### config.mk
export PLATFORM = asap7
export DESIGN_NAME = ahb_arbiter
export DESIGN_NICKNAME = d
export VERILOG_FILES = /design/src/rtl/ahb_arbiter.sv
export SDC_FILE = /design/constraint.sdc
export NUM_CORES = 1
export LEC_CHECK = 0
export BUFFER_PORTS_ARGS = -buffer_cell BUFx2_ASAP7_75t_R
export CAP_MARGIN = 20
export CELL_PAD_IN_SITES_DETAIL_PLACEMENT = 0
export CELL_PAD_IN_SITES_GLOBAL_PLACEMENT = 1
export CORE_AREA = 1 1 7.7 7.9
export CORNER = TC
export CTS_CLUSTER_SIZE = 16
export DETAILED_ROUTE_END_ITERATION = 8
export DIE_AREA = 0 0 8.7 8.9
export GPL_TIMING_DRIVEN = 0
export PLACE_DENSITY_LB_ADDON = 0.1
export SLEW_MARGIN = 20
export SYNTH_ARGS = -nofsm -noshare
export SYNTH_HDL_FRONTEND = slang
export SYNTH_SLANG_ARGS = --single-unit
### constraint.sdc
# times in ps, capacitances in fF
create_clock -name HCLK -period 440 [get_ports HCLK]
set_clock_uncertainty 10 [all_clocks]
set_input_delay 88 -clock HCLK [delete_from_list [all_inputs] [get_ports HCLK]]
set_output_delay 88 -clock HCLK [all_outputs]
set_load 5 [all_outputs]
### src/rtl/ahb_arbiter.sv
// Round-robin AHB bus arbiter with locked-sequence hold and SPLIT masking.
// Grant, owner index and lock flag toward the bus are all registered.
module ahb_arbiter #(
    parameter int NO_OF_MASTERS  = 4,
    parameter int DEFAULT_MASTER = 0,
    localparam int MW            = $clog2(NO_OF_MASTERS)
) (
    input  logic                     HCLK,
    input  logic                     HRESETn,
    input  logic [NO_OF_MASTERS-1:0] HBUSREQ,
    input  logic [NO_OF_MASTERS-1:0] HLOCK,
    input  logic [NO_OF_MASTERS-1:0] HSPLIT,
    input  logic                     HREADY,
    input  logic [1:0]               HTRANS,
    input  logic [1:0]               HRESP,
    output logic [NO_OF_MASTERS-1:0] HGRANT,
    output logic [MW-1:0]            HMASTER,
    output logic                     HMASTLOCK
);
    localparam logic [1:0] TR_BUSY  = 2'b01;
    localparam logic [1:0] TR_SEQ   = 2'b11;
    localparam logic [1:0] RSP_SPLIT = 2'b11;

    typedef enum logic [1:0] {ST_DFLT, ST_NORM, ST_LOCK} state_t;

    state_t                     state_q, state_d;
    logic [NO_OF_MASTERS-1:0]   grant_q, grant_d;
    logic [MW-1:0]              gidx_q, gidx_d;
    logic [MW-1:0]              rr_q, rr_d;
    logic [NO_OF_MASTERS-1:0]   mask_q, mask_d;
    logic [MW-1:0]              master_q;
    logic                       mastlock_q;

    logic [NO_OF_MASTERS-1:0]   eligible;
    logic                       split_set, owner_req, owner_lock;
    logic                       burst_hold, lock_exit, arb_ok;
    logic [MW-1:0]              winner;

    assign split_set  = HREADY && (HRESP == RSP_SPLIT);
    assign owner_req  = HBUSREQ[gidx_q];
    assign owner_lock = HLOCK[gidx_q];

    // A split set on the same edge as a resume for that master takes priority.
    for (genvar gi = 0; gi < NO_OF_MASTERS; gi++) begin : g_mask
        assign mask_d[gi] = (split_set && (master_q == MW'(gi))) ||
                            (mask_q[gi] && !HSPLIT[gi]);
    end

    assign eligible   = HBUSREQ & ~mask_d;
    assign burst_hold = ((HTRANS == TR_BUSY) || (HTRANS == TR_SEQ)) && owner_req;
    assign lock_exit  = (state_q == ST_LOCK) && (!owner_lock || !owner_req);
    assign arb_ok     = HREADY &&
                        (split_set || (((state_q != ST_LOCK) || lock_exit) && !burst_hold));

    // Scan from the farthest candidate back to rr+1 so the nearest eligible one wins.
    always_comb begin
        winner = MW'(DEFAULT_MASTER);
        for (int k = NO_OF_MASTERS; k >= 1; k--) begin
            if (eligible[(int'(rr_q) + k) % NO_OF_MASTERS]) begin
                winner = MW'((int'(rr_q) + k) % NO_OF_MASTERS);
            end
        end
    end

    always_comb begin
        state_d = state_q;
        grant_d = grant_q;
        gidx_d  = gidx_q;
        rr_d    = rr_q;
        if (arb_ok) begin
            gidx_d          = winner;
            grant_d         = '0;
            grant_d[winner] = 1'b1;
            if (|eligible) begin
                rr_d    = winner;
                state_d = HLOCK[winner] ? ST_LOCK : ST_NORM;
            end else begin
                state_d = ST_DFLT;
            end
        end else if (HREADY && lock_exit) begin
            state_d = ST_NORM;
        end
    end

    always_ff @(posedge HCLK) begin
        if (!HRESETn) begin
            state_q                 <= ST_DFLT;
            grant_q                 <= '0;
            grant_q[DEFAULT_MASTER] <= 1'b1;
            gidx_q                  <= MW'(DEFAULT_MASTER);
            rr_q                    <= MW'(DEFAULT_MASTER);
            mask_q                  <= '0;
            master_q                <= MW'(DEFAULT_MASTER);
            mastlock_q              <= 1'b0;
        end else begin
            state_q <= state_d;
            grant_q <= grant_d;
            gidx_q  <= gidx_d;
            rr_q    <= rr_d;
            mask_q  <= mask_d;
            if (HREADY) begin
                master_q   <= gidx_q;
                mastlock_q <= owner_lock;
            end
        end
    end

    assign HGRANT    = grant_q;
    assign HMASTER   = master_q;
    assign HMASTLOCK = mastlock_q;
endmodule

### asap7_excerpts/config.mk
# From asap7/config.mk (excerpt)
# A value set with ?= is a default, which the design's own settings replace.
export DONT_USE_CELLS          = *x1p*_ASAP7* *xp*_ASAP7*
export DONT_USE_CELLS          += SDF* ICG*
export IO_PLACER_H             ?= M4
export IO_PLACER_V             ?= M5
export MIN_ROUTING_LAYER       ?= M2
export MIN_CLK_ROUTING_LAYER   ?= M4
export MAX_ROUTING_LAYER       ?= M7
### asap7_excerpts/tech.lef
# From asap7/lef/asap7_tech_1x_201209.lef (excerpt)
LAYER M1
  TYPE ROUTING ;
  DIRECTION VERTICAL ;
  PITCH 0.036 ;
  WIDTH 0.018 ;
END M1
LAYER M2
  TYPE ROUTING ;
  DIRECTION HORIZONTAL ;
  WIDTH 0.018 ;
  PITCH 0.045 0.036 ;
END M2
LAYER M3
  TYPE ROUTING ;
  DIRECTION VERTICAL ;
  PITCH 0.036 ;
  WIDTH 0.018 ;
END M3
LAYER M4
  TYPE ROUTING ;
  DIRECTION HORIZONTAL ;
  PITCH 0.048 ;
  WIDTH 0.024 ;
END M4
LAYER M5
  TYPE ROUTING ;
  DIRECTION VERTICAL ;
  PITCH 0.048 ;
  WIDTH 0.024 ;
END M5
LAYER M6
  TYPE ROUTING ;
  DIRECTION HORIZONTAL ;
  PITCH 0.064 ;
  WIDTH 0.032 ;
END M6
LAYER M7
  TYPE ROUTING ;
  DIRECTION VERTICAL ;
  PITCH 0.064 ;
  WIDTH 0.032 ;
  TYPE ROUTING ;
  DIRECTION VERTICAL ;
END M7
# From asap7/lef/asap7sc7p5t_28_R_1x_220121a.lef (excerpt)
SITE asap7sc7p5t
  CLASS CORE ;
  SIZE 0.054 BY 0.270 ;
END asap7sc7p5t
### asap7_excerpts/setRC.tcl
# From asap7/setRC.tcl (excerpt)
# kohm/um and fF/um, for estimates until the routed wires are extracted.
set_layer_rc -layer M2 -resistance 4.62311E-02 -capacitance 1.84542E-01
set_layer_rc -layer M3 -resistance 3.63251E-02 -capacitance 1.53955E-01
set_layer_rc -layer M4 -resistance 2.03083E-02 -capacitance 1.89434E-01
set_layer_rc -layer M5 -resistance 1.93005E-02 -capacitance 1.71593E-01
set_layer_rc -layer M6 -resistance 1.18619E-02 -capacitance 1.76146E-01
set_layer_rc -layer M7 -resistance 1.25311E-02 -capacitance 1.47030E-01
set_wire_rc -signal -resistance 3.23151E-02 -capacitance 1.73323E-01
set_wire_rc -clock -resistance 5.13971E-02 -capacitance 1.44549E-01
### asap7_excerpts/cells.lib
/* Excerpt of the cell library that the flow read, with its values unchanged. It holds, for a
   selection of cell families, the type with the most instances after synthesis (run 1). Some cells
   of the worst setup path after layout (run 1) are included. Delay tables are given for some arcs
   of that path, cut to the rows and columns near its slews and loads. Units and nominal conditions,
   the same in each file, are given once. Other cells, attributes and tables are omitted. */
/* asap7/lib/NLDM/asap7sc7p5t_AO_RVT_TT_nldm_211120.lib.gz */
library (asap7sc7p5t_AO_RVT_TT_nldm_211120) {
  delay_model : table_lookup;
  capacitive_load_unit (1,ff);
  leakage_power_unit : "1pW";
  time_unit : "1ps";
  voltage_unit : "1V";
  nom_temperature : 25;
  nom_voltage : 0.7;
  operating_conditions (PVT_0P7V_25C) {
    process : 1;
    temperature : 25;
    voltage : 0.7;
  }
  lu_table_template (delay_template_7x7_x1) {
    variable_1 : input_net_transition;
    variable_2 : total_output_net_capacitance;
  }
  cell (AO31x2_ASAP7_75t_R) {
    area : 0.23328;
    pin (Y) {
      direction : output;
      function : "(A1 * A2 * A3) + (B)";
      timing () {
        related_pin : "A3";
        timing_sense : positive_unate;
        timing_type : combinational;
        cell_rise (delay_template_7x7_x1) {
          index_1 ("20, 40, 80");
          index_2 ("1.44, 2.88, 5.76");
          values ( \
            "24.01, 27.6689, 34.0401", \
            "26.8785, 30.5884, 37.028", \
            "31.3191, 35.1343, 41.6582" \
          );
        }
      }
    }
    pin (A1) {
      direction : input;
      capacitance : 1.10756;
      rise_capacitance : 1.09548;
      fall_capacitance : 1.10756;
    }
    pin (A2) {
      direction : input;
      capacitance : 1.03094;
      rise_capacitance : 1.03094;
      fall_capacitance : 1.02899;
    }
    pin (A3) {
      direction : input;
      capacitance : 1.02065;
      rise_capacitance : 1.02065;
      fall_capacitance : 1.01781;
    }
    pin (B) {
      direction : input;
      capacitance : 0.911775;
      rise_capacitance : 0.911775;
      fall_capacitance : 0.910546;
    }
  }
}
/* asap7/lib/NLDM/asap7sc7p5t_INVBUF_RVT_TT_nldm_220122.lib.gz */
library (asap7sc7p5t_INVBUF_RVT_TT_nldm_211120) {
  lu_table_template (delay_template_7x7_x1) {
    variable_1 : input_net_transition;
    variable_2 : total_output_net_capacitance;
  }
  cell (BUFx4f_ASAP7_75t_R) {
    area : 0.11664;
    pin (Y) {
      direction : output;
      function : "A";
      timing () {
        related_pin : "A";
        timing_sense : positive_unate;
        timing_type : combinational;
        cell_rise (delay_template_7x7_x1) {
          index_1 ("10, 20");
          index_2 ("2.88, 5.76, 11.52, 23.04");
          values ( \
            "18.1406, 21.4667, 27.5154, 39.1462", \
            "21.4466, 24.7324, 30.7449, 42.3014" \
          );
        }
      }
    }
    pin (A) {
      direction : input;
      capacitance : 1.00419;
      rise_capacitance : 1.00419;
      fall_capacitance : 1.00375;
    }
  }
  cell (INVx1_ASAP7_75t_R) {
    area : 0.04374;
    leakage_power () {
      value : 51.1588;
    }
    pin (Y) {
      direction : output;
      function : "!A";
    }
    pin (A) {
      direction : input;
      capacitance : 0.619928;
      rise_capacitance : 0.619928;
      fall_capacitance : 0.619647;
    }
  }
}
/* asap7/lib/NLDM/asap7sc7p5t_OA_RVT_TT_nldm_211120.lib.gz */
library (asap7sc7p5t_OA_RVT_TT_nldm_211120) {
  cell (OA21x2_ASAP7_75t_R) {
    area : 0.10206;
    leakage_power () {
      value : 177.822;
    }
    pin (Y) {
      direction : output;
      function : "(A1 * B) + (A2 * B)";
    }
    pin (A1) {
      direction : input;
      capacitance : 0.554684;
      rise_capacitance : 0.547145;
      fall_capacitance : 0.554684;
    }
    pin (A2) {
      direction : input;
      capacitance : 0.584891;
      rise_capacitance : 0.583924;
      fall_capacitance : 0.584891;
    }
    pin (B) {
      direction : input;
      capacitance : 0.572654;
      rise_capacitance : 0.572654;
      fall_capacitance : 0.565111;
    }
  }
}
/* asap7/lib/NLDM/asap7sc7p5t_SEQ_RVT_TT_nldm_220123.lib */
library (asap7sc7p5t_SEQ_RVT_TT_nldm_220123) {
  cell (DFFHQNx1_ASAP7_75t_R) {
    area : 0.2916;
    leakage_power () {
      value : 229.737;
    }
    pin (QN) {
      direction : output;
      function : "IQN";
    }
    pin (CLK) {
      direction : input;
      capacitance : 0.474736;
      rise_capacitance : 0.474467;
      fall_capacitance : 0.474736;
    }
    pin (D) {
      direction : input;
      capacitance : 0.558822;
      rise_capacitance : 0.558822;
      fall_capacitance : 0.555706;
    }
    ff (IQN,IQNN) {
      clocked_on : "CLK";
      next_state : "!D";
    }
  }
}
/* asap7/lib/NLDM/asap7sc7p5t_SIMPLE_RVT_TT_nldm_211120.lib.gz */
library (asap7sc7p5t_SIMPLE_RVT_TT_nldm_211120) {
  lu_table_template (delay_template_7x7_x1) {
    variable_1 : input_net_transition;
    variable_2 : total_output_net_capacitance;
  }
  cell (AND3x1_ASAP7_75t_R) {
    area : 0.08748;
    pin (Y) {
      direction : output;
      function : "(A * B * C)";
      timing () {
        related_pin : "A";
        timing_sense : positive_unate;
        timing_type : combinational;
        cell_rise (delay_template_7x7_x1) {
          index_1 ("20, 40");
          index_2 ("2.88, 5.76, 11.52");
          values ( \
            "36.242, 48.0587, 70.9473", \
            "41.3084, 53.1461, 75.9972" \
          );
        }
      }
    }
    pin (A) {
      direction : input;
      capacitance : 0.589755;
      rise_capacitance : 0.589102;
      fall_capacitance : 0.589755;
    }
    pin (B) {
      direction : input;
      capacitance : 0.553015;
      rise_capacitance : 0.553015;
      fall_capacitance : 0.541101;
    }
    pin (C) {
      direction : input;
      capacitance : 0.55229;
      rise_capacitance : 0.55229;
      fall_capacitance : 0.539277;
    }
  }
  cell (NAND2x1_ASAP7_75t_R) {
    area : 0.08748;
    leakage_power () {
      value : 91.2355;
    }
    pin (Y) {
      direction : output;
      function : "(!A) + (!B)";
    }
    pin (A) {
      direction : input;
      capacitance : 0.990183;
      rise_capacitance : 0.990183;
      fall_capacitance : 0.953971;
    }
    pin (B) {
      direction : input;
      capacitance : 0.990331;
      rise_capacitance : 0.988843;
      fall_capacitance : 0.990331;
    }
  }
  cell (NOR3x1_ASAP7_75t_R) {
    area : 0.16038;
    pin (Y) {
      direction : output;
      function : "(!A * !B * !C)";
      timing () {
        related_pin : "C";
        timing_sense : negative_unate;
        timing_type : combinational;
        cell_fall (delay_template_7x7_x1) {
          index_1 ("10, 20");
          index_2 ("2.88, 5.76");
          values ( \
            "21.0258, 30.6595", \
            "24.4035, 34.028" \
          );
        }
      }
    }
    pin (A) {
      direction : input;
      capacitance : 1.31584;
      rise_capacitance : 1.31584;
      fall_capacitance : 1.31276;
    }
    pin (B) {
      direction : input;
      capacitance : 1.27821;
      rise_capacitance : 1.22697;
      fall_capacitance : 1.27821;
    }
    pin (C) {
      direction : input;
      capacitance : 1.2352;
      rise_capacitance : 1.17855;
      fall_capacitance : 1.2352;
    }
  }
}
* Use of the excerpt's cells after synthesis (run 1)
Cells by type:
- INVx1 | number 21, total area 0.919 sq um
- DFFHQNx1 | number 17, total area 4.957 sq um
- OA21x2 | number 10, total area 1.021 sq um
- NAND2x1 | number 10, total area 0.875 sq um
- AND3x1 | number 2, total area 0.175 sq um
- AO31x2 | number 1, total area 0.233 sq um
- NOR3x1 | number 1, total area 0.160 sq um
- BUFx4f | number 1, total area 0.117 sq um
- types not in the excerpt (25) | number 73, total area 8.850 sq um
- all cells | number 136, total area 17.306 sq um

* Cell delays on the worst setup path of the routed design (run 1)
Loads are pin plus wire capacitance. Wire resistance can move a delay away from a plain table lookup.
Start of the path: path type input to register, input arrival 88.0 ps
Arc by arc:
- BUFx2 | timing arc A->Y, edges rise->rise, wire delay to the input 0.0 ps, input slew 0.1 ps, fanout 3, output load 3.08 fF, arc delay 19.1 ps
- BUFx4f | timing arc A->Y, edges rise->rise, wire delay to the input 0.2 ps, input slew 17.7 ps, fanout 10, output load 9.08 fF, arc delay 27.2 ps
- AND3x1 | timing arc A->Y, edges rise->rise, wire delay to the input 0.4 ps, input slew 24.8 ps, fanout 3, output load 3.19 fF, arc delay 38.5 ps
- AO31x2 | timing arc A3->Y, edges rise->rise, wire delay to the input 0.5 ps, input slew 34.5 ps, fanout 2, output load 2.56 fF, arc delay 28.9 ps
- NOR3x1 | timing arc C->Y, edges rise->fall, wire delay to the input 0.2 ps, input slew 18.3 ps, fanout 4, output load 3.60 fF, arc delay 26.0 ps
- AO221x1 | timing arc C->Y, edges fall->fall, wire delay to the input 0.4 ps, input slew 35.6 ps, fanout 5, output load 3.86 fF, arc delay 49.6 ps
- AO221x1 | timing arc A2->Y, edges fall->fall, wire delay to the input 0.4 ps, input slew 34.5 ps, fanout 2, output load 1.24 fF, arc delay 38.3 ps
- AO32x1 | timing arc B2->Y, edges fall->fall, wire delay to the input 0.1 ps, input slew 15.9 ps, fanout 1, output load 1.25 fF, arc delay 34.4 ps
- AOI211x1 | timing arc A2->Y, edges fall->rise, wire delay to the input 0.1 ps, input slew 15.7 ps, fanout 1, output load 0.66 fF, arc delay 15.2 ps
End of the path: arrival time 367.7 ps, required time 461.3 ps, slack 93.6 ps

==> flow_metrics.env, run 1 <==
export IMPL_p_leak_nw=15.4
export IMPL_ant_nets=0
export IMPL_hold_buffers=0
export IMPL_fp_dieW_um=8.70
export IMPL_power_share_clock=0.199
export IMPL_portBuffers=24
export IMPL_yosys_top_cells_area="DFFHQNx1, OA211x2, OA21x2"
export IMPL_firstDrtPassIters=4
export IMPL_track_usage=0.0591
export IMPL_outcome="finished, final reports clean"
export IMPL_p_sw_mw=0.0441
export IMPL_rsz0062_at_grt="false"
export IMPL_worstPathArrival_ps=368
export IMPL_fill_cells=242
export IMPL_synth_area_sq_um=17.3
export IMPL_fin_crit_sh=0.787
export IMPL_area_delta_synth_final_pct=20.2
export IMPL_h_tree_depth=1
export IMPL_synth_top_flop_cell="DFFHQNx1"
export IMPL_vias=1351
export IMPL_cts_repair_resized=0
export IMPL_path_class="in -> reg"
export IMPL_worstPathMaxFanout=10
export IMPL_synth_seq_area_share=0.286
export IMPL_grt_overflow=0
export IMPL_cts_setup_buffers=0
export IMPL_combPwrFrac=0.377
export IMPL_grt_max_degree=11
export IMPL_rows=25
export IMPL_coreArea_sq_um=44.8
export IMPL_final_hold_violation_count=0
export IMPL_post_route_util=0.464
export IMPL_power_density_nw_per_um2=6020
export IMPL_drive_gt1_frac=0.439
export IMPL_finalMaxSlewViolations=0
export IMPL_worstPathRequired_ps=461
export IMPL_route_detailed_drc=0
export IMPL_setup_violations=0
export IMPL_wl_per_cell_um=1.67
export IMPL_root_buffer="BUFx2"
export IMPL_final_common_cell="BUFx2"
export IMPL_internal_power_mw=0.0813
export IMPL_n_antenna_cell=0
export IMPL_fin_nets=184
export IMPL_viasPerCell=6.31
export IMPL_start_util=0.386
export IMPL_die_area_sq_um=77.4
export IMPL_fin_setup_tns_ps=0
export IMPL_critical_path_endpoint_type="flip-flop"
export IMPL_insertion_delay_ps=46
export IMPL_dp_slack_ps=42.7
export IMPL_start_kind="input port"
export IMPL_syn_inst=136
export IMPL_slew_headroom=0.811
export IMPL_gp_congestion=0.489
export IMPL_drt_iter0_markers=32
export IMPL_maxCapViolCount=0
export IMPL_die_h_um=8.90
export IMPL_period_needed_ps=346
export IMPL_synth_async_reset_ratio=0
export IMPL_hold_class="in -> reg"
export IMPL_clockBufferDepth=2
export IMPL_finalWorstSetupSlack_ps=93.6
export IMPL_cts_tree="done"
export IMPL_layout_common_cells="BUFx2, INVx1, DFFHQNx1"
export IMPL_synth_top_area_share=0.286
export IMPL_yosysWarnings=1
export IMPL_max_vdd_ir_drop_v=0.00108
export IMPL_cts_inserted_buffers=3
export IMPL_grt_pass1_vias=1300
export IMPL_tightest_slew_ps=60.5
export IMPL_swShare=0.352
export IMPL_seq_power_share=0.424
export IMPL_place_hpwl_um=294
export IMPL_synth_cell_types=33
export IMPL_grt_pass1_wl_um=581
export IMPL_synth_area_leader_cell="DFFHQNx1"
export IMPL_clk_pin_slew_worst_paths_ps=33
export IMPL_fmax_ghz=2.89
export IMPL_wl_um=357
export IMPL_ys_ff_latch=17
export IMPL_syn_nets=155
export IMPL_avgSynthCellArea_sq_um=0.127
export IMPL_cts_sinks=17
export IMPL_boundaryPins=26
==> through the flow <==
stage / hold slack, ps / power [mW] / cells / area [sq um]
3_3_place_gp: 59.4 / 0.102 / 210 / 20.5
3_5_place_dp: 59.4 / 0.103 / 210 / 20.5
5_1_grt: 52.9 / 0.129 / 214 / 20.8
2_1_floorplan: 57.4 / 0.0926 / 136 / 17.3
4_1_cts: 54.4 / 0.126 / 214 / 20.8
6_report: 55.4 / 0.125 / 214 / 20.8
==> final timing paths <==
kind	depth (start not counted)	end	from	slack, ps
setup / recovery	9	state_q[0]	HREADY	94
hold / removal	3	mask_q[1]	HSPLIT[1]	55
setup reg to reg	8	state_q[0]	HMASTER[1]	94
hold reg to reg	2	HGRANT[0]	HGRANT[0]	59
==> registers in the layout (all words and copies together), names as in the netlist <==
name and cells:
rr_q 2, HGRANT 4, mask_q 4, state_q 2
HMASTER 2, gidx_q 2, HMASTLOCK 1
==> critical path, cell delays in order <==
cell,delay [ps]
BUFx2,19
BUFx4f,27
AND3x1,39
AO31x2,29
NOR3x1,26
AO221x1,50
AO221x1,38
AO32x1,34
AOI211x1,15
==> layer usage <==
metal / wire [um] / part of all wire / track usage
M2: 144 / 0.40 / 0.123
M3: 170 / 0.48 / 0.118
M4: 27 / 0.076 / 0.0217
M5: 15 / 0.042 / 0.0238
M6: 0 / 0 / 0
M7: 0 / 0 / 0
==> final cells by class <==
cell class | instances | area, sq um | area share
flip-flops and latches | 17 | 4.96 | 0.238
well taps | 50 | 1.46 | 0.0701
plain buffers | 7 | 0.627 | 0.0301
inverters | 22 | 1.01 | 0.0484
multi-input cells | 90 | 10.7 | 0.515
repair buffers | 24 | 1.75 | 0.0841
clock buffers | 4 | 0.292 | 0.0140
==> power groups by stage <==
stage	registers, mW	clock network, mW	logic [mW]
after global placement	0.0551	0	0.0471
after floorplan	0.0548	0	0.0379
after detailed placement	0.0551	0	0.0474
after CTS	0.0531	0.0252	0.0475
after global routing	0.0533	0.0267	0.0494
final	0.0531	0.0250	0.0472
==> cells by family after synthesis <==
logic type             Yosys count  share of synthesized area
buffers and inverters           29                     0.0944
AND/OR/NAND/NOR                 36                      0.202
AO/OA/AOI/OAI                   54                      0.417
flip-flops                      17                      0.286
==> cells in the mapped netlist, drive strengths merged (4+ instances only) <==
master  number
AO221        4
INV         22
OA21        10
OAI22        4
OA211        9
BUF          7
OAI21        5
AND2        10
AOI211       4
NAND2       10
DFFHQN      17
NOR2         5
No activity file was read; power rests on OpenSTA's default activity.
==> run 2: changes to the inputs <==
--- a/config.mk
+++ b/config.mk
@@ -9,11 +9,11 @@
 export CAP_MARGIN = 20
 export CELL_PAD_IN_SITES_DETAIL_PLACEMENT = 0
 export CELL_PAD_IN_SITES_GLOBAL_PLACEMENT = 1
-export CORE_AREA = 1 1 7.7 7.9
+export CORE_AREA = 1 1 7.8 8
 export CORNER = TC
 export CTS_CLUSTER_SIZE = 16
 export DETAILED_ROUTE_END_ITERATION = 8
-export DIE_AREA = 0 0 8.7 8.9
+export DIE_AREA = 0 0 8.8 9
 export GPL_TIMING_DRIVEN = 0
 export PLACE_DENSITY_LB_ADDON = 0.1
 export SLEW_MARGIN = 20
==> constraint.sdc (replaced) <==
# times in ps, capacitances in fF
create_clock -name HCLK -period 280 [get_ports HCLK]
set_clock_uncertainty 10 [all_clocks]
set_input_delay 56 -clock HCLK [delete_from_list [all_inputs] [get_ports HCLK]]
set_output_delay 56 -clock HCLK [all_outputs]
set_load 5 [all_outputs]
==> run 2 against run 1 <==
Net effect:
- the flow now finishes with violations (negative setup slack)
- sequential power up 57%
- final cell count up 7.9%
- cell area up 9.7%
- die area up 2.3%
- global-route usage up 0.33 points
- register-to-register slack worse by 130 ps
- sequential share of layout area down 2.1 points
- non-clock buffer count up 17
- critical path type is now reg -> reg
==> flow_metrics.env, run 2 (synthesis results as in run 1) <==
export IMPL_power_total_mw=0.214
export IMPL_root_buffer="BUFx2"
export IMPL_wl_per_cell_um=1.64
export IMPL_final_hold_violation_count=0
export IMPL_layout_common_cells="BUFx2, INVx1, DFFHQNx1, BUFx3, OA21x2"
export IMPL_outcome="complete, but fails checks"
export IMPL_vias=1365
export IMPL_n_antenna_cell=0
export IMPL_drt_iter0_markers=28
export IMPL_wl_m3_um=184
export IMPL_worstPathRequired_ps=302
export IMPL_start_kind="flip-flop"
export IMPL_dr_wl_m4_um=25
export IMPL_crit_family="compound AO/OA/AOI/OAI gates"
export IMPL_grt_overflow=0
export IMPL_holdPathStages=3
export IMPL_power_density_nw_per_um2=9360
export IMPL_coreArea_sq_um=45.6
export IMPL_drt_m2_wl_um=158
export IMPL_maxCapViolCount=0
export IMPL_violations="negative setup slack"
export IMPL_p_leak_nw=18.3
export IMPL_worstPathMaxFanout=4
export IMPL_grt_max_degree=11
export IMPL_die_h_um=9
export IMPL_setup_violations=10
export IMPL_wl_um=379
export IMPL_stdcell_count=231
export IMPL_fin_setup_tns_ps=-204
export IMPL_drive_gt1_frac=0.519
export IMPL_period_needed_ps=314
export IMPL_insertion_delay_ps=45
export IMPL_cp_depth=7
export IMPL_crit_path_top_delay_cell="DFFHQNx1"
export IMPL_path_class="reg -> reg"
export IMPL_fin_nets=201
export IMPL_cts_tree="done"
export IMPL_cts_inserted_buffers=3
export IMPL_final_common_cell="BUFx2"
export IMPL_grt_pass1_wl_um=613
export IMPL_track_usage=0.0624
export IMPL_firstDrtPassIters=3
export IMPL_cts_sinks=17
export IMPL_clockBufferDepth=2
export IMPL_finalWorstSetupSlack_ps=-33.7
export IMPL_rsz0062_at_grt="true"
export IMPL_path_cells="AND4x2, AOI21x1, AO32x1, AO221x1, AO221x1, AO32x1, AOI211x1"
export IMPL_cp_num_buf_inv=0
export IMPL_seq_area_sq_um=4.96
export IMPL_route_detailed_drc=0
export IMPL_hold_buffers=0
export IMPL_rows=25
export IMPL_finalMaxSlewViolations=0
export IMPL_h_tree_depth=1
export IMPL_max_vdd_ir_drop_v=0.00169
export IMPL_die_area_sq_um=79.2
export IMPL_slew_headroom=0.844
export IMPL_hold_class="in -> reg"
export IMPL_ant_nets=0
export IMPL_critical_path_endpoint_type="flip-flop"
export IMPL_start_util=0.380
export IMPL_r2r_cells=7
export IMPL_gp_congestion=0.487
export IMPL_clk_pin_slew_worst_paths_ps=33
export IMPL_place_hpwl_um=292
export IMPL_fmax_ghz=3.19
export IMPL_viasPerCell=5.91
export IMPL_max_stage_delay_ps=65
export IMPL_tightest_slew_ps=49.9
export IMPL_place_inst=210
export IMPL_fin_crit_sh=1.12
export IMPL_portBuffers=24
export IMPL_multi_input_area_sq_um=11.1
export IMPL_fp_dieW_um=8.80
export IMPL_area_delta_synth_final_pct=31.9
export IMPL_boundaryPins=26
export IMPL_grt_pass1_vias=1374
export IMPL_fill_cells=273
export IMPL_worstPathArrival_ps=336
[run 2: report_power, final]
group,total (mW),internal (mW),switching (mW)
combinational,0.0912,0.0458,0.0454
clock,0.0391,0.0146,0.0245
sequential,0.0833,0.0797,0.00368
[run 2: worst register-to-register path: stages, from the launching register on]
cell	delay [ps]
DFFHQNx1	65
AND4x2	46
AOI21x1	19
AO32x1	39
AO221x1	38
AO221x1	35
AO32x1	33
AOI211x1	15
[run 2: stage by stage]
| stage | setup slack (ps) | cell area [sq um] | util | hold slack [ps] |
|---|---|---|---|---|
| floorplan | -44.7 | 17.5 | - | 52.2 |
| global placement | -80.9 | 20.7 | 0.455 | 59.2 |
| detailed placement | -81.4 | 20.7 | 0.455 | 59.9 |
| CTS | -42.0 | 22.6 | 0.496 | 23.1 |
| global route | -42.1 | 22.8 | 0.501 | 22.4 |
| finish | -33.7 | 22.8 | 0.501 | 23.5 |
[run 2: routing by layer]
layer,part of all wire,global-route usage
M7,0,0
M6,0,0
M5,0.029,0.0180
M4,0.066,0.0219
M3,0.49,0.129
M2,0.42,0.133
[run 2: timing repair]
item,CTS,global route
pin swaps,14,12
gates resized for setup,5,2
gates cloned,1,0
setup buffers,16,2
setup endpoints to repair,9,10
[run 2: layout make-up]
class | instances | share of cell area
inverters | 22 | 0.0447
clock buffers | 4 | 0.0128
multi-input cells | 90 | 0.486
well taps | 50 | 0.0639
repair buffers | 43 | 0.154
plain buffers | 5 | 0.0217
flip-flops and latches | 17 | 0.217
[run 2: worst paths after layout]
| kind | from | to | slack [ps] |
|---|---|---|---|
| max | HMASTER[1] | state_q[0] | -34 |
| min | HSPLIT[0] | mask_q[0] | 24 |
| max reg2reg | HMASTER[1] | state_q[0] | -34 |
| min reg2reg | HGRANT[1] | HGRANT[1] | 58 |
==> run 3: changes to the inputs <==
--- a/config.mk
+++ b/config.mk
@@ -14,7 +14,6 @@
 export CTS_CLUSTER_SIZE = 16
 export DETAILED_ROUTE_END_ITERATION = 8
 export DIE_AREA = 0 0 8.8 9
-export GPL_TIMING_DRIVEN = 0
 export PLACE_DENSITY_LB_ADDON = 0.1
 export SLEW_MARGIN = 20
 export SYNTH_ARGS = -nofsm -noshare
==> run 3 against run 2 <==
Net effect:
- critical path depth up 1
- combinational power up 2%
- non-clock buffer count up 16
- clock power about the same
- via count up 5.6%
- critical path type unchanged
- maximum frequency up 4.5%
- setup slack better by 14 ps
- register-to-register slack better by 14 ps
- largest power group unchanged
- die area unchanged
- final cell count up 6.9%
- the run still ends with negative setup slack unresolved
- cell area up 4.3%
==> flow_metrics.env, run 3 (synthesis results as in run 1) <==
export IMPL_hold_class="in -> reg"
export IMPL_stdcell_count=247
export IMPL_insertion_delay_ps=45
export IMPL_final_common_cell="BUFx3"
export IMPL_n_antenna_cell=0
export IMPL_worstPathRequired_ps=318
export IMPL_power_density_nw_per_um2=9020
export IMPL_path_cells="BUFx6f, NAND2x1, OA211x2, OR4x1, OA21x2, OA21x2, AO33x2, AND2x4"
export IMPL_boundaryPins=26
export IMPL_stdcell_area_sq_um=23.8
export IMPL_place_hpwl_um=314
export IMPL_worstPathMaxFanout=10
export IMPL_hold_buffers=0
export IMPL_clk_pin_slew_worst_paths_ps=33
export IMPL_cts_tree="done"
export IMPL_drt_iter0_markers=18
export IMPL_post_dp_cell_area_sq_um=23.2
export IMPL_place_inst=239
export IMPL_root_buffer="BUFx2"
export IMPL_p_leak_nw=20.3
export IMPL_period_needed_ps=300
export IMPL_coreArea_sq_um=45.6
export IMPL_clockBufferDepth=2
export IMPL_violations="negative setup slack"
export IMPL_fin_nets=217
export IMPL_grt_overflow=0
export IMPL_die_h_um=9
export IMPL_start_kind="flip-flop"
export IMPL_finalMaxSlewViolations=0
export IMPL_combPwrFrac=0.431
export IMPL_fill_cells=270
export IMPL_p_sw_mw=0.0725
export IMPL_holdWs_ps=30.0
export IMPL_cts_inserted_buffers=3
export IMPL_rsz0062_at_grt="true"
export IMPL_fin_crit_sh=1.07
export IMPL_die_area_sq_um=79.2
export IMPL_grt_max_degree=17
export IMPL_vias=1441
export IMPL_outcome="complete, but fails checks"
export IMPL_seq_area_sq_um=4.96
export IMPL_portBuffers=24
export IMPL_rows=25
export IMPL_max_stage_delay_ps=59
export IMPL_wl_per_cell_um=1.51
export IMPL_fp_dieW_um=8.80
export IMPL_tightest_slew_ps=59.4
export IMPL_finalWorstSetupSlack_ps=-20.2
export IMPL_critical_path_endpoint_type="flip-flop"
export IMPL_grt_pass1_vias=1421
export IMPL_wl_um=373
export IMPL_area_delta_synth_final_pct=37.7
export IMPL_power_share_clock=0.181
export IMPL_drive_gt1_frac=0.548
export IMPL_viasPerCell=5.83
export IMPL_route_detailed_drc=0
export IMPL_cts_sinks=17
export IMPL_multi_input_area_sq_um=10.8
export IMPL_worstPathArrival_ps=338
export IMPL_start_util=0.380
export IMPL_gp_congestion=0.489
export IMPL_ant_nets=0
export IMPL_grt_pass1_wl_um=601
export IMPL_maxCapViolCount=0
export IMPL_layout_common_cells="BUFx3, BUFx2, INVx1"
export IMPL_fmax_ghz=3.33
export IMPL_reg2reg_slack_ps=-20
export IMPL_swShare=0.337
export IMPL_path_common_cell="OA21x2"
export IMPL_seq_power_share=0.388
export IMPL_path_class="reg -> reg"
export IMPL_final_hold_violation_count=0
export IMPL_setup_violations=10
export IMPL_track_usage=0.0607
export IMPL_firstDrtPassIters=2
export IMPL_h_tree_depth=1
export IMPL_slew_headroom=0.814
export IMPL_internal_power_mw=0.142
export IMPL_max_vdd_ir_drop_v=0.00187
export IMPL_crit_path_top_delay_cell="DFFHQNx1"
-- run 3: cell count changes in the layout (fill, tap and decap cells not counted) --
cell,before,now
NOR2x1,4,5
BUFx6f,3,1
BUFx3,17,39
AND2x4,3,1
BUFx4f,1,0
NOR2x2,1,0
NOR3x1,0,1
NOR3x2,1,0
AND2x2,7,9
BUFx2,31,28
-- run 3: worst paths after layout --
check	start	end	depth (start not counted)
setup / recovery	gidx_q[1]	state_q[1]	8
hold / removal	HSPLIT[3]	mask_q[3]	3
setup reg to reg	gidx_q[1]	state_q[1]	8
hold reg to reg	HGRANT[1]	HGRANT[1]	2
-- run 3: what timing repair did --
action / 4_1_cts / 5_1_grt
pin swaps: 6 / 0
endpoints found under the setup margin: 10 / 10
resized for setup: 0 / 0
setup buffers: 4 / 0
-- run 3: critical path: cells and delay by family, from the launching register on --
family,cells,cell delay [ps]
simple gates,3,70
flops,1,59
buf+inv,1,24
compound gates,4,137
-- run 3: routing by layer --
layer / routed length [um] / up-vias / GRT usage
M4: 23 / 9 / 0.0198
M6: 0 / 0 / 0
M2: 149 / 782 / 0.125
M1: - / 611 / -
M7: 0 / - / 0
M3: 191 / 39 / 0.130
M5: 9 / 0 / 0.0174
-- run 3: per-stage QoR --
step / TNS (ps) / setup WS [ps] / total power [mW] / utilization
global placement: -232 / -38.5 / 0.176 / 0.509
finish: -110 / -20.2 / 0.215 / 0.523
floorplan: -135 / -44.7 / 0.148 / -
detailed placement: -247 / -39.5 / 0.177 / 0.509
global route: -181 / -27.6 / 0.222 / 0.523
CTS: -103 / -19.8 / 0.217 / 0.523
-- run 3: final cells by class --
| cell class | instances | area share |
|---|---|---|
| Clock buffer | 4 | 0.0122 |
| Inverter | 22 | 0.0428 |
| Multi-Input combinational cell | 90 | 0.453 |
| Sequential cell | 17 | 0.208 |
| Tap cell | 50 | 0.0612 |
| Timing Repair Buffer | 64 | 0.223 |
-- run 3: power by group through the flow --
stage / Combinational [mW] / Clock (mW) / Sequential [mW]
floorplan: 0.0618 / 0 / 0.0862
global placement: 0.0895 / 0 / 0.0869
detailed placement: 0.0901 / 0 / 0.0869
CTS: 0.0933 / 0.0399 / 0.0836
global route: 0.0968 / 0.0410 / 0.0840
finish: 0.0926 / 0.0389 / 0.0835
